$ cat src/rtl/frame_grabber_pkg.sv
// Shared types and register map for the frame grabber.
package frame_grabber_pkg;

  typedef enum logic [1:0] {
    ST_IDLE    = 2'd0,
    ST_WAIT_VS = 2'd1,
    ST_CAPTURE = 2'd2,
    ST_DONE    = 2'd3
  } state_e;

  localparam logic [1:0] ADDR_DATA   = 2'd0;
  localparam logic [1:0] ADDR_STATUS = 2'd1;
  localparam logic [1:0] ADDR_CTRL   = 2'd2;
  localparam logic [1:0] ADDR_LIMIT  = 2'd3;

  localparam int unsigned CTRL_ARM       = 0;
  localparam int unsigned CTRL_ABORT     = 1;
  localparam int unsigned CTRL_ACK       = 2;
  localparam int unsigned CTRL_IRQ_EN    = 3;
  localparam int unsigned CTRL_DECIM_LSB = 4;

  localparam int unsigned STAT_STATE_LSB = 0;
  localparam int unsigned STAT_OVF       = 2;
  localparam int unsigned STAT_UDF       = 3;
  localparam int unsigned STAT_EMPTY     = 4;
  localparam int unsigned STAT_FULL      = 5;
  localparam int unsigned STAT_LEVEL_LSB = 8;
  localparam int unsigned STAT_PIX_LSB   = 16;

endpackage

$ cat src/rtl/frame_grabber_sync_fifo.sv
// Show-ahead synchronous FIFO; a push into a full FIFO is accepted when a pop happens in the same cycle.
module sync_fifo #(
  parameter int unsigned W     = 24,
  parameter int unsigned DEPTH = 64
) (
  input  logic                       clk,
  input  logic                       reset_n,
  input  logic                       flush,
  input  logic                       push,
  input  logic                       pop,
  input  logic [W-1:0]               din,
  output logic [W-1:0]               dout_c,
  output logic                       full_c,
  output logic                       empty_c,
  output logic [$clog2(DEPTH):0]     level
);

  localparam int unsigned AW = $clog2(DEPTH);
  localparam int unsigned LW = AW + 1;

  logic [W-1:0]  mem [DEPTH];
  logic [AW-1:0] rd_ptr;
  logic [AW-1:0] wr_ptr;
  logic          push_ok;
  logic          pop_ok;

  assign full_c  = (level == LW'(DEPTH));
  assign empty_c = (level == '0);
  assign push_ok = push & (~full_c | pop);
  assign pop_ok  = pop & ~empty_c;
  assign dout_c  = mem[rd_ptr];

  always_ff @(posedge clk or negedge reset_n) begin
    if (!reset_n) begin
      rd_ptr <= '0;
      wr_ptr <= '0;
      level  <= '0;
    end else if (flush) begin
      rd_ptr <= '0;
      wr_ptr <= '0;
      level  <= '0;
    end else begin
      if (push_ok) wr_ptr <= wr_ptr + AW'(1);
      if (pop_ok)  rd_ptr <= rd_ptr + AW'(1);
      level <= level + LW'(push_ok) - LW'(pop_ok);
    end
  end

  // Storage needs no reset: the pointers define what is valid.
  always_ff @(posedge clk) begin
    if (push_ok && !flush) mem[wr_ptr] <= din;
  end

endmodule

$ cat src/rtl/frame_grabber.sv
// VGA frame grabber: captures decimated active pixels into a FIFO, drained over an Avalon-MM slave.
module frame_grabber
  import frame_grabber_pkg::*;
#(
  parameter int unsigned PIX_W      = 8,
  parameter int unsigned FIFO_DEPTH = 64,
  parameter int unsigned CNT_W      = 20
) (
  input  logic             clk,
  input  logic             reset_n,
  input  logic             chipselect,
  input  logic             read,
  input  logic             write,
  input  logic [1:0]       address,
  input  logic [31:0]      writedata,
  output logic [31:0]      readdata,
  input  logic [PIX_W-1:0] VGA_R,
  input  logic [PIX_W-1:0] VGA_G,
  input  logic [PIX_W-1:0] VGA_B,
  input  logic             HSYNC,
  input  logic             VSYNC,
  output logic             irq
);

  localparam int unsigned DW = 3 * PIX_W;
  localparam int unsigned LW = $clog2(FIFO_DEPTH) + 1;

  state_e           state, state_nx;
  logic             vsync_q;
  logic [CNT_W-1:0] pix_cnt, limit, pix_cnt_inc;
  logic [3:0]       decim, decim_cnt;
  logic             irq_en, ovf, udf;

  logic             ctrl_wr, limit_wr, data_rd;
  logic             arm, abort, ack, arm_go;
  logic             vs_rise, vs_fall, active, push_try, pop, limit_hit;
  logic [DW-1:0]    fifo_dout;
  logic             fifo_full, fifo_empty;
  logic [LW-1:0]    fifo_level;
  logic [7:0]       level_sat;
  logic [31:0]      status;

  assign ctrl_wr  = chipselect & write & (address == ADDR_CTRL);
  assign limit_wr = chipselect & write & (address == ADDR_LIMIT);
  assign data_rd  = chipselect & read  & (address == ADDR_DATA);
  assign arm      = ctrl_wr & writedata[CTRL_ARM];
  assign abort    = ctrl_wr & writedata[CTRL_ABORT];
  assign ack      = ctrl_wr & writedata[CTRL_ACK];
  assign arm_go   = arm & ~abort & (state == ST_IDLE);

  assign vs_rise     = VSYNC & ~vsync_q;
  assign vs_fall     = ~VSYNC & vsync_q;
  assign active      = (state == ST_CAPTURE) & HSYNC & VSYNC;
  assign push_try    = active & (decim_cnt == 4'd0);
  assign pop         = data_rd & ~fifo_empty;
  assign pix_cnt_inc = pix_cnt + CNT_W'(1);
  // >= so a LIMIT lowered mid-capture still terminates at the next push.
  assign limit_hit   = push_try & (limit != '0) & (pix_cnt_inc >= limit);

  sync_fifo #(.W(DW), .DEPTH(FIFO_DEPTH)) u_fifo (
    .clk     (clk),
    .reset_n (reset_n),
    .flush   (abort),
    .push    (push_try),
    .pop     (pop),
    .din     ({VGA_R, VGA_G, VGA_B}),
    .dout_c  (fifo_dout),
    .full_c  (fifo_full),
    .empty_c (fifo_empty),
    .level   (fifo_level)
  );

  always_comb begin
    state_nx = state;
    case (state)
      ST_IDLE:    if (arm_go)              state_nx = ST_WAIT_VS;
      ST_WAIT_VS: if (vs_rise)             state_nx = ST_CAPTURE;
      ST_CAPTURE: if (limit_hit | vs_fall) state_nx = ST_DONE;
      ST_DONE:    if (ack)                 state_nx = ST_IDLE;
      default:                             state_nx = ST_IDLE;
    endcase
    if (abort) state_nx = ST_IDLE;
  end

  always_ff @(posedge clk or negedge reset_n) begin
    if (!reset_n) begin
      state     <= ST_IDLE;
      vsync_q   <= 1'b1;
      pix_cnt   <= '0;
      limit     <= '0;
      decim     <= '0;
      decim_cnt <= '0;
      irq_en    <= 1'b0;
      ovf       <= 1'b0;
      udf       <= 1'b0;
      irq       <= 1'b0;
    end else begin
      state   <= state_nx;
      vsync_q <= VSYNC;
      if (ctrl_wr) begin
        decim  <= writedata[CTRL_DECIM_LSB +: 4];
        irq_en <= writedata[CTRL_IRQ_EN];
      end
      if (limit_wr) limit <= CNT_W'(writedata);
      if (abort || arm_go) begin
        pix_cnt   <= '0;
        decim_cnt <= '0;
      end else if (active) begin
        decim_cnt <= (decim_cnt == decim) ? 4'd0 : decim_cnt + 4'd1;
        if (push_try) pix_cnt <= pix_cnt_inc;
      end
      if (arm_go) begin
        ovf <= 1'b0;
        udf <= 1'b0;
      end else begin
        if (push_try && fifo_full && !pop) ovf <= 1'b1;
        if (data_rd && fifo_empty)         udf <= 1'b1;
      end
      irq <= irq_en & ((state == ST_DONE) | ovf);
    end
  end

  // Register read mux; DATA returns the FIFO head without latency.
  always_comb begin
    level_sat = (32'(fifo_level) > 32'd255) ? 8'hFF : 8'(fifo_level);
    status = '0;
    status[STAT_STATE_LSB +: 2] = state;
    status[STAT_OVF]            = ovf;
    status[STAT_UDF]            = udf;
    status[STAT_EMPTY]          = fifo_empty;
    status[STAT_FULL]           = fifo_full;
    status[STAT_LEVEL_LSB +: 8] = level_sat;
    status[STAT_PIX_LSB +: 16]  = 16'(pix_cnt);
    readdata = '0;
    case (address)
      ADDR_DATA:   if (!fifo_empty) readdata = 32'(fifo_dout);
      ADDR_STATUS: readdata = status;
      ADDR_CTRL: begin
        readdata[CTRL_DECIM_LSB +: 4] = decim;
        readdata[CTRL_IRQ_EN]         = irq_en;
      end
      default:     readdata = 32'(limit);
    endcase
  end

endmodule

$ cat config.mk
export PLATFORM = ihp-sg13g2
export DESIGN_NAME = frame_grabber
export DESIGN_NICKNAME = d
export VERILOG_FILES = /design/src/rtl/frame_grabber_pkg.sv /design/src/rtl/frame_grabber_sync_fifo.sv /design/src/rtl/frame_grabber.sv
export SDC_FILE = /design/constraint.sdc
export NUM_CORES = 2
export LEC_CHECK = 0
export BUFFER_PORTS_ARGS = -buffer_cell sg13g2_buf_4
export CORE_UTILIZATION = 50
export CTS_BUF_LIST = sg13g2_buf_4
export DETAILED_ROUTE_END_ITERATION = 7
export PLACE_DENSITY = 0.68
export SYNTH_ARGS = -nofsm -noshare
export SYNTH_HDL_FRONTEND = slang
export SYNTH_SLANG_ARGS = --single-unit
$ cat constraint.sdc
create_clock -name clk -period 5.3 [get_ports clk]
set_input_delay 0.53 -clock clk [delete_from_list [all_inputs] [get_ports clk]]
set_output_delay 0.53 -clock clk [all_outputs]
set_load 0.01 [all_outputs]
==> results.txt <==
----------------------------------------------------
[Final layout]
  Leading cell type in the layout, fill and taps excluded ... mux2_1
  Commonest non-fill, non-tap cells in the layout ... mux2_1, dfrbpq_1, tiehi, buf_1, buf_4
  Nets@finish ... around 7300
  Antenna diode count ... 0
  Fin cells ... 7400
  Fraction of layout instances using a drive strength above 1 ... roughly 8%
  Synth-to-layout area growth ... 12.2%

[Floorplanning]
  Boundary pin count ... between 90 and 100
  Tap Count ... 0
  Die width ... 565 um
  Die area ... 319000 um^2
  Vert. Die Dim ... between 500 and 600 um
  Starting Density ... 50.5%
  Row count ... between 100 and 150
  Core area ... 278000 um^2

[STA]
  Maximum operating frequency ... 0.216 GHz
  Max-slew violations ... 0
  Max-slew headroom ... between 50% and 60%
  Post-Route Skew ... between 0.03 and 0.04 ns
  Aggregate negative setup slack ... 0 ns
  Smallest setup slack after layout ... 0.680 ns
  Worst-margin pin slew ... 1.09 ns
  Setup violators final ... 0
  Count of final hold-check violations ... 0
  Final period demand of the worst path ... between 4 and 5 ns
  Max-fanout violation count ... 1
  Portion of the clock cycle consumed by the worst path in the final layout ... 87.2%
  Unrepaired setup endpoints after global routing ... no

[Clocking]
  Clock input transition at the sequential cells of the worst setup and hold paths ... 0.05 ns
  Root Driver ... buf_4
  Number of clock sinks ... 1610
  Maximum root-to-sink buffer count ... 4
  H-Tree Level Count ... 6
  Clock latency on the worst-skew pair ... a little over 0.7 ns
  Clock tree from TritonCTS ... done
  TritonCTS Buffers ... 364

[Setup path]
  Highest fanout seen on the critical path ... 8
  Path length in cells of the critical path ... 12
  Crit path capture type ... output port
  Ordered cell list for the critical path ... buf_1 > buf_2 > buf_1 > buf_1 > buf_1 > mux4_1 > mux4_1 > a21oi_1 > o21ai_1 > a22oi_1 > inv_1 > buf_4
  CP required ... 4.77 ns
  Data arrival at the endpoint of the critical path ... 4.09 ns
  Largest stage delay on the critical path ... 0.57 ns
  Depth of the most critical reg-to-reg path ... 8
  Critical Path Slowest Stage Cell ... o21ai_1
  Cell family with most CP delay ... buffers and inverters
  Total buffers and inverters traversed by the critical path ... 7
  Kind of start point of the critical path ... flip-flop
  Cell with the most instances on the worst path ... buf_1
  Category of the most critical setup path ... flip-flop to output port

[Synth]
  Area share of the largest cell type after synthesis ... 56.2%
  Combined area of all synthesized cells ... 140000 um^2
  Syn. warnings ... 1
  Synthesized instance count ... 5159
  Count of state elements after synthesis ... 1610
  Biggest area consumer among synthesized cells ... dfrbpq_1
  Cells taking the most area after synthesis ... dfrbpq_1, mux2_1, mux4_1
  Post-synthesis cell type count ... about 40
  Share of the yosys chip area belonging to registers ... between 50% and 60%
  Synth Area per Inst ... approximately 27 um^2

[Worst hold path]
  Worst Hold Class ... input pin to flip-flop
  Worst hold stages ... 4

[Global route]
  First-pass GRT wire length ... 418000 um
  Antenna violations before repair ... 1
  Global-route total usage across every layer ... between 10% and 20%
  Via count of the first global-routing pass ... 49500
  Pin count of the biggest net entering global routing ... 17
  Remaining Overflow, GRT ... 0

[Routing]
  Number of detailed-routing iterations run before antenna repair ... 5
  Wire length after detailed routing ... around 290000 um
  Wl on Metal2 ... 147000 um
  Number of DRC markers in iteration 0 ... 2516
  Wire length on Metal3 ... about 140000 um
  Wire per inst ... 39.3 um
  Total Metal4 wirelength after detailed routing ... 6670 um
  Count of antenna-violating nets left after detailed routing ... 0
  Number of DRC violations after detailed routing ... 0
  Total via count in the routed design ... 46000
  Avg Vias per Cell ... 6.21

[Power and ir drop]
  Leakage power figure ... 8420 nW
  Max IR drop VDD ... 3.26 mV
  Total Power ... 0.0299 W
  Cell area power density ... between 150 and 200 nW/um^2

[Place]
  Global placer's final weighted congestion ... ~0.46
  Port Buffers ... 85
  Instance count after placement with tap cells included ... 6831
  Setup Slack @ Placement ... ~1.4 ns
  Placed wire-length estimate ... 217000 um

[Run status]
  Result of the run ... finished, violations left
  Violated checks ... fanout limit

[Job]
  Count of max-cap constraint violations ... 0

----------------------------------------------------
layer usage:
layer / vias up / track usage (%) / share of wire [%]
Metal1: 23300 / - / -
Metal4: 30 / 0.239 / 2.3
Metal5: - / 0.0275 / 0.14
Metal2: 22000 / 26.6 / 51
Metal3: 680 / 19.7 / 47
kinds of logic (layout without fill, tap and decap cells):
| family | Yosys count | in the layout | share of synthesized area, % |
|---|---|---|---|
| AO/OA/AOI/OAI | 275 | 275 | 2.06 |
| XOR/XNOR | 49 | 49 | 0.507 |
| buffers and inverters | 672 | 1378 | 5.56 |
| flip-flops | 1610 | 1610 | 56.2 |
| multiplexers | 2057 | 2057 | 32.5 |
| other | 1 | 1536 | 0.00518 |
| AND/OR/NAND/NOR | 495 | 495 | 3.09 |
registers in the layout, indices dropped and copies added, names as in the netlist:
signal	count
u_fifo.rd_ptr	6
pix_cnt	20
decim_cnt	4
u_fifo.level	7
limit	20
vsync_q	1
u_fifo.wr_ptr	6
irq_en	1
ovf	1
decim	4
u_fifo.mem	1536
irq	1
state	2
udf	1
report_power, final:
group | switching, W | total [W] | internal, W
Sequential | 0.000290 | 0.0175 | 0.0172
Clock | 0.00312 | 0.00599 | 0.00286
Combinational | 0.00275 | 0.00640 | 0.00365
Total | 0.00616 | 0.0299 | 0.0237
stage by stage:
stage,utilization (%),instance area [um^2],hold slack [ns]
final,56.6,157000,0.177
after global routing,56.6,157000,0.0206
after CTS,56.6,157000,0.0138
after detailed placement,54.0,150000,0.278
after global placement,54.0,150000,0.278
after floorplan,-,151000,0.262
final cells by class:
type                       instances  area [um^2]
multi-input combinational       2876        53600
inverter                          40          230
fill                           13700       121000
tie                             1536        11100
sequential                      1610        78900
clock buffer                     401         5820
clock inverter                   122          713
timing repair buffer             815         7060
synthesized netlist by cell type:
| cell type | n |
|---|---|
| a21oi_1 | 73 |
| buf_2 | 101 |
| or2_1 | 16 |
| nor2_1 | 111 |
| buf_16 | 12 |
| nand2b_2 | 1 |
| o21ai_1 | 89 |
| inv_2 | 1 |
| or4_1 | 1 |
| mux2_1 | 1641 |
| nor2b_1 | 19 |
| nor3_2 | 3 |
| nor3_1 | 25 |
| xnor2_1 | 28 |
| nor4_1 | 11 |
| nor2b_2 | 1 |
| and2_1 | 44 |
| dfrbpq_1 | 1610 |
| nand3b_1 | 1 |
| or3_1 | 4 |
| a221oi_1 | 45 |
| a21oi_2 | 1 |
| buf_8 | 82 |
| a21o_1 | 11 |
| nand3_1 | 38 |
| and4_1 | 8 |
| a22oi_1 | 56 |
| inv_4 | 2 |
| nand2b_1 | 47 |
| nand2_1 | 112 |
| nand2_2 | 1 |
| buf_4 | 138 |
| xor2_1 | 21 |
| tiehi | 1 |
| mux4_1 | 416 |
| inv_1 | 37 |
| buf_1 | 299 |
| nor2_2 | 31 |
| nor4_2 | 2 |
| and3_1 | 5 |
| nand4_1 | 14 |
repair_timing:
action | CTS | global route
hold buffers | 42 | 4
resized for setup | 0 | 0
setup buffers | 0 | 0
endpoints found under the hold margin | 90 | 7
worst min-delay path, cell delays in order:
cell,delay (ns)
buf_4,0.06
nand3_1,0.07
nor4_2,0.09
nor2_1,0.06
worst paths after layout:
| path | slack, ns | start | endpoint |
|---|---|---|---|
| hold / removal | 0.18 | write | udf |
| setup reg to reg | 1.88 | state[1] | u_fifo.mem[21][20] |
| setup / recovery | 0.68 | u_fifo.rd_ptr[1] | readdata[17] |
| hold reg to reg | 0.31 | udf | udf |
| max in group asynchronous | 3.76 | reset_n | decim_cnt[0] |
| min in group asynchronous | 0.40 | reset_n | pix_cnt[14] |
No activity file was read; power rests on OpenSTA's default activity.
